`config.mk`:
```
export PLATFORM = asap7
export DESIGN_NAME = datapath_gen2
export DESIGN_NICKNAME = d
export VERILOG_FILES = /design/src/rtl/datapath_pkg.sv /design/src/rtl/regfile_p.sv /design/src/rtl/datapath_gen2.sv
export SDC_FILE = /design/constraint.sdc
export NUM_CORES = 1
export LEC_CHECK = 0
export BUFFER_PORTS_ARGS = -buffer_cell BUFx3_ASAP7_75t_R
export CAP_MARGIN = 5
export CORE_UTILIZATION = 50
export CORNER = BC
export CTS_BUF_LIST = BUFx16f_ASAP7_75t_R
export CTS_CLUSTER_SIZE = 30
export DETAILED_ROUTE_END_ITERATION = 6
export GPL_TIMING_DRIVEN = 0
export PLACE_DENSITY_LB_ADDON = 0.2
export SYNTH_ARGS = -nofsm -noshare
export SYNTH_HDL_FRONTEND = slang
export SYNTH_HIERARCHICAL = 1
export SYNTH_MINIMUM_KEEP_SIZE = 0
export SYNTH_SLANG_ARGS = --single-unit
```
`constraint.sdc`:
```
# times in ps, capacitances in fF
create_clock -name clk -period 370 [get_ports clk]
set_clock_uncertainty 15 [all_clocks]
set_input_delay 18.5 -clock clk [delete_from_list [all_inputs] [get_ports clk]]
set_output_delay 18.5 -clock clk [all_outputs]
set_load 10 [all_outputs]
```
`src/rtl/datapath_pkg.sv`:
```
// Shared encodings, status layout and flag helpers for datapath_gen2.
package datapath_pkg;

    typedef enum logic [1:0] {
        VSEL_MDATA = 2'b00,
        VSEL_IMM8  = 2'b01,
        VSEL_PC    = 2'b10,
        VSEL_C     = 2'b11
    } vsel_e;

    typedef enum logic [1:0] {
        SH_NONE = 2'b00,
        SH_LSL1 = 2'b01,
        SH_LSR1 = 2'b10,
        SH_ASR1 = 2'b11
    } shift_e;

    typedef enum logic [1:0] {
        ALU_ADD = 2'b00,
        ALU_SUB = 2'b01,
        ALU_AND = 2'b10,
        ALU_NOT = 2'b11
    } aluop_e;

    typedef struct packed {
        logic z;
        logic n;
        logic v;
        logic c;
    } status_t;

    // Signed overflow of an addition, given the MSBs of both addends and of the sum.
    function automatic logic add_overflow(input logic a_msb, input logic b_msb, input logic r_msb);
        return (a_msb == b_msb) && (r_msb != a_msb);
    endfunction

endpackage

```
`src/rtl/regfile_p.sv`:
```
// Parametrised register file: one synchronous write port, one combinational
// read port, with write data bypassed to the read port on an index match.
module regfile_p
    import datapath_pkg::*;
#(
    parameter int WIDTH = 16,
    parameter int NREGS = 8,
    localparam int RW = $clog2(NREGS)
) (
    input  logic             clk,
    input  logic             rst_n,
    input  logic             write,
    input  logic [RW-1:0]    writenum,
    input  logic [RW-1:0]    readnum,
    input  logic [WIDTH-1:0] data_in,
    output logic [WIDTH-1:0] data_out
);

    logic [WIDTH-1:0] regs_reg [NREGS];
    logic [NREGS-1:0] we_onehot;

    genvar gi;
    generate
        for (gi = 0; gi < NREGS; gi++) begin : g_dec
            assign we_onehot[gi] = write && (writenum == RW'(gi));
        end
    endgenerate

    always_ff @(posedge clk) begin
        for (int i = 0; i < NREGS; i++) begin
            if (!rst_n) begin
                regs_reg[i] <= '0;
            end else if (we_onehot[i]) begin
                regs_reg[i] <= data_in;
            end
        end
    end

    // Bypass lets a same-cycle loada/loadb capture the value being written.
    assign data_out = (write && (writenum == readnum)) ? data_in : regs_reg[readnum];

endmodule

```
`src/rtl/datapath_gen2.sv`:
```
// Second-generation datapath: register file, A/B operands, B shifter, ALU,
// result register C and Z/N/V/C status, all sequenced by an external controller.
module datapath_gen2
    import datapath_pkg::*;
#(
    parameter int WIDTH = 16,
    parameter int NREGS = 8,
    parameter int PC_W  = 8,
    localparam int RW = $clog2(NREGS)
) (
    input  logic             clk,
    input  logic             rst_n,
    input  logic [1:0]       vsel,
    input  logic [WIDTH-1:0] mdata,
    input  logic [WIDTH-1:0] sximm8,
    input  logic [WIDTH-1:0] sximm5,
    input  logic [PC_W-1:0]  PC,
    input  logic             write,
    input  logic [RW-1:0]    writenum,
    input  logic [RW-1:0]    readnum,
    input  logic             loada,
    input  logic             loadb,
    input  logic             asel,
    input  logic             bsel,
    input  logic [1:0]       shift,
    input  logic [1:0]       ALUop,
    input  logic             loadc,
    input  logic             loads,
    output logic [WIDTH-1:0] datapath_out,
    output logic             Z_out,
    output logic             N_out,
    output logic             V_out,
    output logic             C_out
);

    logic [WIDTH-1:0] data_in;
    logic [WIDTH-1:0] rd_data;
    logic [WIDTH-1:0] a_reg, b_reg, c_reg;
    status_t          status_reg;
    status_t          status_next;
    logic [WIDTH-1:0] b_shift, ain, bin, b_addend, alu_res;
    logic [WIDTH:0]   sum;
    logic             is_sub;

    always_comb begin
        data_in = mdata;
        case (vsel_e'(vsel))
            VSEL_MDATA: data_in = mdata;
            VSEL_IMM8:  data_in = sximm8;
            VSEL_PC:    data_in = WIDTH'(PC);
            VSEL_C:     data_in = c_reg;
            default:    data_in = mdata;
        endcase
    end

    regfile_p #(.WIDTH(WIDTH), .NREGS(NREGS)) u_regfile (
        .clk      (clk),
        .rst_n    (rst_n),
        .write    (write),
        .writenum (writenum),
        .readnum  (readnum),
        .data_in  (data_in),
        .data_out (rd_data)
    );

    always_comb begin
        b_shift = b_reg;
        case (shift_e'(shift))
            SH_NONE: b_shift = b_reg;
            SH_LSL1: b_shift = {b_reg[WIDTH-2:0], 1'b0};
            SH_LSR1: b_shift = {1'b0, b_reg[WIDTH-1:1]};
            SH_ASR1: b_shift = {b_reg[WIDTH-1], b_reg[WIDTH-1:1]};
            default: b_shift = b_reg;
        endcase
    end

    assign ain = asel ? '0 : a_reg;
    assign bin = bsel ? sximm5 : b_shift;

    // Subtract shares the adder: Ain + ~Bin + 1, so carry-out means "no borrow".
    assign is_sub   = (aluop_e'(ALUop) == ALU_SUB);
    assign b_addend = is_sub ? ~bin : bin;
    assign sum      = {1'b0, ain} + {1'b0, b_addend} + {{WIDTH{1'b0}}, is_sub};

    always_comb begin
        alu_res       = sum[WIDTH-1:0];
        status_next.c = 1'b0;
        status_next.v = 1'b0;
        case (aluop_e'(ALUop))
            ALU_ADD, ALU_SUB: begin
                alu_res       = sum[WIDTH-1:0];
                status_next.c = sum[WIDTH];
                status_next.v = add_overflow(ain[WIDTH-1], b_addend[WIDTH-1], sum[WIDTH-1]);
            end
            ALU_AND: alu_res = ain & bin;
            ALU_NOT: alu_res = ~bin;
            default: alu_res = sum[WIDTH-1:0];
        endcase
        status_next.z = (alu_res == '0);
        status_next.n = alu_res[WIDTH-1];
    end

    always_ff @(posedge clk) begin
        if (!rst_n) begin
            a_reg      <= '0;
            b_reg      <= '0;
            c_reg      <= '0;
            status_reg <= '0;
        end else begin
            if (loada) a_reg <= rd_data;
            if (loadb) b_reg <= rd_data;
            if (loadc) c_reg <= alu_res;
            if (loads) status_reg <= status_next;
        end
    end

    assign datapath_out = c_reg;
    assign Z_out        = status_reg.z;
    assign N_out        = status_reg.n;
    assign V_out        = status_reg.v;
    assign C_out        = status_reg.c;

endmodule

```
After elaboration in Yosys (flattened, before gate mapping)
Memories as Yosys holds them, arrays and structs flattened. Index checks and enable logic that the tools add are counted.

Memories: 1. Memory bits (writable): 128. Flip-flop bits (word level): 52. Output and inout port bits: 20. Bits of input ports: 77. Logic and storage cells: 96.

Muxes and demuxes: 41. Reductions and logical operators: 16. Eq/ne operators: 19. $add $sub $neg: 2. Bitwise operators: 10.

Memory list: u_regfile.regs_reg (words 8, width 16, read ports 1, clocked after memory_dff 0, write ports 8, RTL line regfile_p.sv:19) `logic [WIDTH-1:0] regs_reg [NREGS];`.

Operators with widths (number): $mux W16 (12); $pmux W16 S4 (2); $pmux W16 S3 (1); $mux W1 (25); $add A16 B16 Y17 (1); $add A17 B1 Y17 (1); $and A16 B16 Y16 (1); $logic_not A16 Y1 (1); $not A16 Y16 (1); $eq A2 B2 Y1 const B (6); $eq A3 B3 Y1 const B (4); $logic_and A1 B1 Y1 (10); $or A1 B1 Y1 (8); $eq A2 B1 Y1 const B (3); $eq A3 B2 Y1 const B (2); $logic_not A2 Y1 (3); $eq A3 B1 Y1 const B (1); $eq A3 B3 Y1 (1); $logic_not A3 Y1 (1); $mux W2 (1); $reduce_or A2 Y1 (1); $eq A1 B1 Y1 (1); $ne A1 B1 Y1 (1).

Depth between registers and ports, before layout
Gate-level depths: netlist (run 1).

Depth after elaboration: 10. Gate-level depth with buffers: 20.

Hierarchy
Netlist (run 1), hierarchy kept.

By module, submodules not included: regfile_p (instances 1, sequential area each 37.325 sq um, area each 95.572 sq um, cells each 810); datapath_gen2 (instances 1, sequential area each 15.163 sq um, area each 87.159 sq um, cells each 745).

Least setup slack after synthesis (run 1)
Ideal clock, no wire load.

Path kind: input-to-reg. Start: input port bsel. End: register status_reg (netlist bit Z_out). Cell stages on the path: 17. Data arrival time: 352.2 ps. Data required time: 339.7 ps. Path buffers: 2. Setup time: 15.3 ps. Slack: -12.5 ps. Cell sequence: BUFx6f -> BUFx4f -> AO221x1 -> NAND2x1 -> OR3x1 -> INVx1 -> AO21x1 -> FAx1 -> INVx1 -> NAND3x1 -> AO21x2 -> AO211x2 -> AND4x1 -> OA33x2 -> OA211x2 -> AND5x1 -> AO32x2.

Word-level cells in the longest chain between the ends: 7. Elaborated cells on any way between the ends: 8. Those cells by class: 2 x add/sub; 3 x mux; 2 x bitwise; 1 x reduce/logical.

RTL lines: start, declared (RTL line datapath_gen2.sv:24) `input logic bsel,`; $mux W16 (*) (RTL line datapath_gen2.sv:78) `assign bin = bsel ? sximm5 : b_shift;`; $not A16 Y16 (RTL line datapath_gen2.sv:82, datapath_gen2.sv:96); $mux W16 (RTL line datapath_gen2.sv:82) `assign b_addend = is_sub ? ~bin : bin;`; $add A16 B16 Y17 (RTL line datapath_gen2.sv:83) `assign sum = {1'b0, ain} + {1'b0, b_addend} + {{WIDTH{1'b0}}, is_sub};`; $add A17 B1 Y17 (RTL line datapath_gen2.sv:83); $pmux W16 S3 (*) (RTL line datapath_gen2.sv:89) `case (aluop_e'(ALUop))`; $logic_not A16 Y1 (*) (RTL line datapath_gen2.sv:99) `status_next.z = (alu_res == '0);`; end signal, assigned (RTL line datapath_gen2.sv:113) `if (loads) status_reg <= status_next;`; end, declared (RTL line datapath_gen2.sv:39) `status_t status_reg;`.

Mark *: on every way between the ends. The rest lies on a longest branch, timed or not. A chain may end at the register's enable or synchronous reset.

Worst setup path in the final report (run 1)
Start: register b_reg[0]. End: register status_reg (netlist bit Z_out).

Word-level cells in the longest chain between the ends: 8. Elaborated cells on any way between the ends: 9. Those cells by class: 2 x add/sub; 4 x mux; 2 x bitwise; 1 x reduce/logical.

RTL lines: start, declared (RTL line datapath_gen2.sv:38) `logic [WIDTH-1:0] a_reg, b_reg, c_reg;`; start signal, assigned (RTL line datapath_gen2.sv:111) `if (loadb) b_reg <= rd_data;`; $pmux W16 S4 (*) (RTL line datapath_gen2.sv:68) `case (shift_e'(shift))`; $mux W16 (*) (RTL line datapath_gen2.sv:78); $not A16 Y16 (RTL line datapath_gen2.sv:82, datapath_gen2.sv:96); $mux W16 (RTL line datapath_gen2.sv:82); $add A16 B16 Y17 (RTL line datapath_gen2.sv:83); $add A17 B1 Y17 (RTL line datapath_gen2.sv:83); $pmux W16 S3 (*) (RTL line datapath_gen2.sv:89); $logic_not A16 Y1 (*) (RTL line datapath_gen2.sv:99).

Marked as above.

==> out/results.ini, run 1 <==
[pwr]
vdd_ir_drop_max_mv = 6.02
leakage_uw = 0.140
powerDensity_nw_per_um2 = 10700
power_uw = 2190

[global_routing]
grt_pass1_vias = 13000
grt_max_degree = 17
grt_pass1_wl_um = 6960
grt_usage_pct = 12.3
overflow = 0

[yosys]
ys_seq_elements = 180
synthSimpleGateAreaFrac_pct = 27.1
synth_flop_cell = DFFHQNx1
synthDistinctLibCells = 49
synth_fa_ha_area_share_pct = 0.758
synth_compound_area_share_pct = 29.7
postSynthCellCount = 1555
synth_area_sq_um = 183
synth_warnings = 33
synth_nets = 1633
synth_comb_area_leader = compound AO/OA/AOI/OAI gates
synth_area_per_cell_sq_um = 0.118
seq_area_frac_synth_pct = 28.7
async_flop_share_pct = 0
synth_xor_area_share_pct = 2.93

[cts]
cts_tree = built
cts_max_path_buffers = 2
cts_sinks = 180
numCtsBuffers = 17
clk_pin_slew_ps = 13
cts-root-buf = BUFx16f
htree_levels = 4
insertion_delay_ps = 52

[die]
io_pins = 97
floorplan.die.width_um = 21.1
die_y_um = 21.1
start_util_pct = 50.7
num_rows = 70
dieArea_sq_um = 446
core_sq_um = 360

[detailed_routing]
firstDrtPassIters = 4
drtAntennaViolNets = 0
drt_iter0_drc = 407
drc = 0
route.vias.total = 14500
vias_per_cell = 7.90
route.detailed.wl_per_inst_um = 2.52
finalWirelength_um = 4630

[worst_setup_path]
critPathKind = reg -> reg
crit_path_end_kind = flop
worstPathRequired_ps = 396
arrival_ps = 401
worst_setup_path_start_kind = flop
worstPathMaxFanout = 4

[placed_design]
io_buffer_count = 87
dpl.hpwl_um = 3560
gp_congestion = 0.619

[timing]
finalMaxSlewViolations = 0
hold_viol = 0
worst_slack_ps = -5.70
finalSetupViolCount = 1
setup_tns_ps = -5.70
max_freq_ghz = 2.66
rsz0062_at_grt = yes
finalCritPeriodShare_pct = 102
min_period_ps = 376
slew_headroom_pct = 76.0
worst_pin_slew_ps = 76.9

[run]
maxCapViolations = 0

[layout]
largest_reg_flops = 128
antennaDiodeCount = 0
drive_above_1_share_pct = 36.4
fin_nets = 1764
final_util_pct = 56.6
fillers = 1896
syn_to_final_growth_pct = 11.7

[worst_hold_path]
hp-class = in -> reg

[run_status]
violations = setup timing
outcome = finished with violations

## metal layers
metal | track usage, % | wire length, um
M2 | 27.5 | 1690
M3 | 25.3 | 2290
M4 | 2.81 | 453
M5 | 3.92 | 194
M6 | 0 | 0
M7 | 0 | 0
## area by class of cell
| cell class | instances | area, sq um | share of cell area, % |
|---|---|---|---|
| multi-input combinational | 1039 | 111 | 54.2 |
| sequential | 180 | 52.5 | 25.7 |
| buffer | 127 | 10.5 | 5.13 |
| timing repair buffer | 112 | 9.62 | 4.72 |
| inverter | 209 | 9.32 | 4.57 |
| clock buffer | 19 | 6.09 | 2.99 |
| tap | 140 | 4.08 | 2.00 |
| clock inverter | 12 | 1.36 | 0.664 |
## final timing paths
check / start / to / slack (ps) / cells past startpoint
worst max register to register: b_reg[0] / Z_out / -6 / 19
worst min register to register: datapath_out[15] / datapath_out[15] / 27 / 1
worst min-delay path: writenum[1] / u_regfile/regs_reg[0][5] / 4 / 4
worst max-delay path: b_reg[0] / Z_out / -6 / 19
## critical path, stage by stage (launching register included)
cell      delay, ps
DFFHQNx1         41
BUFx3            16
NAND2x1           6
OA211x2          33
NOR3x1           14
NOR2x1           13
INVx2             9
FAx1             14
INVx1            15
BUFx3            17
XNOR2x2          25
OA21x2           18
OAI21x1           6
OA22x2           22
AND4x1           22
OA21x2           17
NAND3x1           8
NOR3x1            8
AND5x1           26
AO32x2           21
## cell usage in the layout (no fill, tap or decap), drive strengths merged, types with 17 or more instances in the layout
cell,count
AND2,62
AOI21,17
INV,220
OA211,147
XNOR2,26
OR4,21
BUF,258
OR3,56
OA21,19
AO21,173
AND3,156
NOR2,44
DFFHQN,180
AND4,21
NAND2,153
AO31,25
AOI211,19
## per-stage QoR
step	hold WS [ps]	cells	area, sq um	worst slack [ps]
floorplan	14.6	1555	183	-12.5
global placement	26.9	1782	194	-52.2
detailed placement	26.8	1782	194	-54.6
CTS	1.40	1832	203	-6.93
global route	3.91	1838	204	-14.7
finish	3.68	1838	204	-5.70
## Yosys cell counts, types with 10 or more instances
library cell  instances  area share (%)
OR3x1                56             2.7
OR4x1                21             1.2
BUFx2                90             3.6
BUFx3                27             1.3
AO211x2              10             1.3
NOR2x1               44             2.1
AND4x1               19             1.1
AND2x2               62             3.0
AO21x1              172             8.2
AOI21x1              17             1.1
OR2x2                13            0.62
DFFHQNx1            180              29
AOI211x1             19             1.8
OA211x2             147             9.4
INVx1               203             4.9
OA21x2               19             1.1
AND3x1              156             7.5
AO31x2               25             3.2
XNOR2x2              22             1.9
NAND2x1             151             7.2
## cells by family after synthesis
logic type               count (synthesis)
adder cells (fa/ha/maj)                 10
AND/OR/NAND/NOR                        543
flip-flops                             180
XOR/XNOR                                33
buffers and inverters                  336
AO/OA/AOI/OAI                          453
## timing repair
item	in CTS	in global routing
resized for setup	4	6
hold buffers	12	0
endpoints found under the setup margin	4	3
endpoints found under the hold margin	21	0
setup buffers	7	6
pin swaps	13	13
## report_power, final
part           internal [uW]  total (uW)  switching (uW)
Clock                    490         833             343
Sequential               773         793            19.7
Combinational            255         561             306
Total                   1520        2190             669
(Power assumes the default switching activity.)
==> run 2, diff against run 1 <==
RECOVER_POWER = 25   (was default)
TNS_END_PERCENT = 20   (was default)
==> run 2 against run 1 <==
  * The run still ends with setup timing unresolved
  * Combinational power hardly changed
  * Sequential power is essentially flat
  * Clock power is essentially flat
  * Final area shrank 0.16%
  * Hold slack lost 0.87 ps
  * First-iteration DRC count fell by 12%
  * Setup slack got worse by 1.3 ps
  * Critical path depth is the same
  * Sequential share of layout area about the same
==> out/results.ini, run 2 (synthesis gave the netlist of run 1 again) <==
[placed_design]
gp_congestion = 0.619
io_buffer_count = 87
dp.cells = 1782
dpl.hpwl_um = 3560
placed_area_sq_um = 194

[detailed_routing]
wl_m4_um = 443
finalWirelength_um = 4630
drt_iter0_drc = 358
firstDrtPassIters = 4
vias_per_cell = 7.98
drtAntennaViolNets = 0
m2_length_um = 1700
drc = 0
dr_wl_m3_um = 2290
route.vias.total = 14600
route.detailed.wl_per_inst_um = 2.52

[pwr]
power_uw = 2190
leakage_uw = 0.139
vdd_ir_drop_max_mv = 6.02
powerDensity_nw_per_um2 = 10700

[global_routing]
overflow = 0
grt_max_degree = 17
grt_pass1_vias = 13000
grt_usage_pct = 12.3
grt_pass1_wl_um = 6960

[cts]
cts_sinks = 180
insertion_delay_ps = 52
clk_pin_slew_ps = 13
cts-root-buf = BUFx16f
cts_max_path_buffers = 2
htree_levels = 4
numCtsBuffers = 17
cts_tree = built

[timing]
finalMaxSlewViolations = 0
worst_slack_ps = -6.99
finalSetupViolCount = 3
worst_pin_slew_ps = 76.1
max_freq_ghz = 2.65
rsz0062_at_grt = yes
setup_tns_ps = -14.5
finalCritPeriodShare_pct = 102
slew_headroom_pct = 76.2
min_period_ps = 377
hold_viol = 0

[worst_hold_path]
hp-class = in -> reg

[layout]
final_util_pct = 56.6
fin_nets = 1761
largest_reg_flops = 128
design_area_sq_um = 204
antennaDiodeCount = 0
drive_above_1_share_pct = 36.2
final_common_cell = INVx1
syn_to_final_growth_pct = 11.5
layout_common_cells = INVx1, DFFHQNx1, AO21x1
fillers = 1899
fin_cells = 1835

[worst_setup_path]
worstPathMaxFanout = 3
arrival_ps = 403
crit_path_end_kind = flop
worst_setup_path_start_kind = flop
critPathKind = reg -> reg
worstPathRequired_ps = 396

[die]
die_y_um = 21.1
io_pins = 97
core_sq_um = 360
floorplan.die.width_um = 21.1
dieArea_sq_um = 446
num_rows = 70
start_util_pct = 50.7

[run_status]
violations = setup timing
outcome = finished with violations

[run]
maxCapViolations = 0

==> run 2: timing repair <==
item                                    in CTS  in global routing
resized for setup                            4                  2
endpoints found under the setup margin       4                  3
pin swaps                                   13                  9
setup buffers                                7                  3
hold buffers                                12                  0
hold endpoints to repair                    21                  0
==> run 2: where the power goes <==
group / leakage, uW / total (uW) / switching (uW) / internal [uW]
Combinational: 0.103 / 559 / 305 / 253
Sequential: 0.0294 / 793 / 19.7 / 773
Clock: 0.00708 / 834 / 343 / 491
==> run 2: path summary, 6_finish.rpt <==
check | start | endpoint | slack, ps | depth (start not counted)
worst max-delay path | b_reg[1] | Z_out | -7 | 19
worst min-delay path | writenum[1] | u_regfile/regs_reg[0][5] | 3 | 4
worst max register to register | b_reg[1] | Z_out | -7 | 19
worst min register to register | datapath_out[15] | datapath_out[15] | 27 | 1
==> run 2: cell type report <==
cell class / count / area, sq um / share of cell area, %
multi-input cells: 1039 / 111 / 54.3
flip-flops and latches: 180 / 52.5 / 25.8
plain buffers: 127 / 10.4 / 5.12
repair buffers: 109 / 9.36 / 4.59
inverters: 209 / 9.32 / 4.57
clock buffers: 19 / 6.09 / 2.99
well taps: 140 / 4.08 / 2.00
clock inverters: 12 / 1.36 / 0.665
==> run 2: per-layer routing <==
metal	part of all wire [%]	track usage (%)	up-vias
M7	0	0	-
M6	0	0	0
M5	4.2	3.92	0
M4	9.6	2.81	136
M3	50	25.3	998
M2	37	27.5	7881
M1	-	-	5623
==> run 2: metrics by stage <==
| stage | hold WS (ps) | setup WS, ps |
|---|---|---|
| 2_1_floorplan | 14.6 | -12.5 |
| 3_3_place_gp | 26.9 | -52.2 |
| 3_5_place_dp | 26.8 | -54.6 |
| 4_1_cts | 1.40 | -6.93 |
| 5_1_grt | 3.91 | -14.7 |
| 6_report | 2.81 | -6.99 |
==> run 2: worst max-delay path, cell delays in order, from the launching register on <==
cell      delay [ps]
DFFHQNx1          39
INVx1             11
AO221x2           29
NAND2x2            9
OR3x1             24
INVx1              7
AO21x2            14
FAx1              13
INVx1             15
BUFx3             17
XNOR2x2           25
OA21x2            18
OAI21x1            6
OA22x2            22
AND4x1            22
OA21x2            17
NAND3x1            8
NOR3x1             9
AND5x1            26
AO32x2            21
==> run 3, diff against run 2 <==
CELL_PAD_IN_SITES_DETAIL_PLACEMENT = 0   (was default)
CELL_PAD_IN_SITES_GLOBAL_PLACEMENT = 1   (was default)
CORE_UTILIZATION = 44   (was 50)
==> run 3 against run 2 <==
  * The run still ends with setup timing unresolved
  * Register-to-register slack about the same
  * Non-clock buffer count down 1
  * Maximum frequency down 0.23%
  * Sequential power about the same
  * Setup slack worse by 0.86 ps
  * Clock-buffer cell count up 1
  * First-iteration DRC count down 11%
  * Utilization down 6.9 points
  * Global-route usage down 0.65 points
  * Flip-flop and latch count unchanged
  * Clock power up 2.5%
  * Critical endpoint unchanged
==> out/results.ini, run 3 (synthesis gave the netlist of run 1 again) <==
[run_status]
outcome = finished with violations
violations = setup timing

[worst_hold_path]
hold_depth = 4
min_from = loadb
min_to = b_reg[0]
hp-class = in -> reg

[layout]
drive_above_1_share_pct = 36.0
fin_nets = 1760
final_util_pct = 49.7
syn_to_final_growth_pct = 11.8
fin_cells = 1844
layout_common_cells = INVx1, DFFHQNx1, AO21x1
multi_input_area_sq_um = 111
largest_reg_flops = 128
final_common_cell = INVx1
antennaDiodeCount = 0
seq_area_sq_um = 52.5
fillers = 2203

[worst_setup_path]
r2r-start = b_reg[0]
critPathBufInv = 4
reg2reg_depth = 19
cp_cell_sequence = INVx1 -> AO221x2 -> NAND2x2 -> OR3x1 -> INVx1 -> AO21x1 -> FAx1 -> INVx1 -> BUFx3 -> OR3x1 -> OA21x2 -> OAI21x1 -> OA22x2 -> AND4x1 -> OA21x2 -> NAND3x1 -> NOR3x1 -> AND5x1 -> AO32x2
worstPathMaxFanout = 3
critPathKind = reg -> reg
crit_path_end_kind = flop
cp_slowest_cell = DFFHQNx1
crit_path_max_incr_delay_ps = 39
worst_setup_path_start_kind = flop
worstReg2RegEnd = Z_out
cpLargestDelayFamily = compound AO/OA/AOI/OAI gates
r2r_slack_ps = -8
arrival_ps = 401
worstPathRequired_ps = 393
crit_top_cell = INVx1

[global_routing]
grt_usage_pct = 11.6
overflow = 0
grt_pass1_vias = 12900
grt_max_degree = 17
grt_pass1_wl_um = 7240

[timing]
worst_pin_slew_ps = 74.1
rsz0062_at_grt = yes
finalMaxSlewViolations = 0
max_freq_ghz = 2.65
hold_viol = 0
finalCritPeriodShare_pct = 102
finalSetupViolCount = 3
slew_headroom_pct = 76.9
worst_slack_ps = -7.85
min_period_ps = 378

[placed_design]
gp_congestion = 0.606
dp.cells = 1792
dpl.hpwl_um = 3760
io_buffer_count = 87

[cts]
clk_pin_slew_ps = 10
cts_max_path_buffers = 2
insertion_delay_ps = 51
numCtsBuffers = 17
cts-root-buf = BUFx16f
cts_sinks = 180
htree_levels = 4
cts_tree = built

[detailed_routing]
vias_per_cell = 8.00
wl_m4_um = 330
m2_length_um = 1920
drc = 0
route.vias.total = 14800
finalWirelength_um = 4930
drt_iter0_drc = 319
firstDrtPassIters = 4
route.detailed.wl_per_inst_um = 2.67
dr_wl_m3_um = 2560
drtAntennaViolNets = 0

[pwr]
pwr-share-comb_pct = 25.4
p_sw_uw = 672
power_uw = 2210
leakage_uw = 0.139
powerDensity_nw_per_um2 = 10800
swShare_pct = 30.4
vdd_ir_drop_max_mv = 4.91
p_int_uw = 1540
seq_power_share_pct = 35.9
pwr-share-clk_pct = 38.7

[die]
start_util_pct = 44.4
core_sq_um = 411
die_y_um = 22.4
floorplan.die.width_um = 22.4
io_pins = 97
dieArea_sq_um = 501
num_rows = 75

[run]
maxCapViolations = 0

[run 3: per-layer routing]
metal,global-route usage (%),share of wire (%)
M3,25.1,52
M7,0,0
M5,2.34,2.4
M6,0,0
M2,26.4,39
M4,2.10,6.7
[run 3: cell type report]
cell class	count	share of cell area [%]
Clock buffer	20	3.14
Multi-Input combinational cell	1039	54.1
Inverter	209	4.55
Clock inverter	11	0.713
Tap cell	150	2.14
Sequential cell	180	25.7
Buffer	127	5.10
Timing Repair Buffer	108	4.54
[run 3: worst max path at each step]
stage	start	endpoint	slack, ps	depth (start not counted)
after detailed placement	shift[0]	Z_out	-54	18
after global routing	b_reg[1]	Z_out	-18	19
after global placement	shift[0]	Z_out	-54	18
after floorplan	bsel	Z_out	-12	17
final	b_reg[0]	Z_out	-8	19
after CTS	b_reg[1]	Z_out	-14	16
[run 3: stage by stage]
step	TNS [ps]	hold WS (ps)	worst slack, ps	cell area, sq um
finish	-16.8	4.06	-7.85	204
global route	-44.3	3.42	-17.6	204
CTS	-17.6	0.751	-13.9	204
detailed placement	-127	26.3	-53.8	195
global placement	-122	27.1	-53.8	195
floorplan	-12.5	14.6	-12.5	183
[run 3: power groups by stage]
stage | sequential, uW | combinational [uW] | clock, uW
floorplan | 811 | 448 | 0
global placement | 815 | 550 | 0
detailed placement | 815 | 550 | 0
CTS | 794 | 560 | 859
global route | 794 | 582 | 878
finish | 793 | 563 | 855
[run 3: worst min-delay path, stage by stage]
cell	delay [ps]
BUFx2	10
BUFx2	17
NAND2x1	6
OA211x2	24
[run 3: what timing repair did]
action                                 4_1_cts  5_1_grt
resized for setup                            3        1
setup buffers                                8        2
hold buffers                                11        0
pin swaps                                   17       12
setup endpoints to repair                    4        4
cloned                                       0        0
endpoints found under the hold margin       18        0
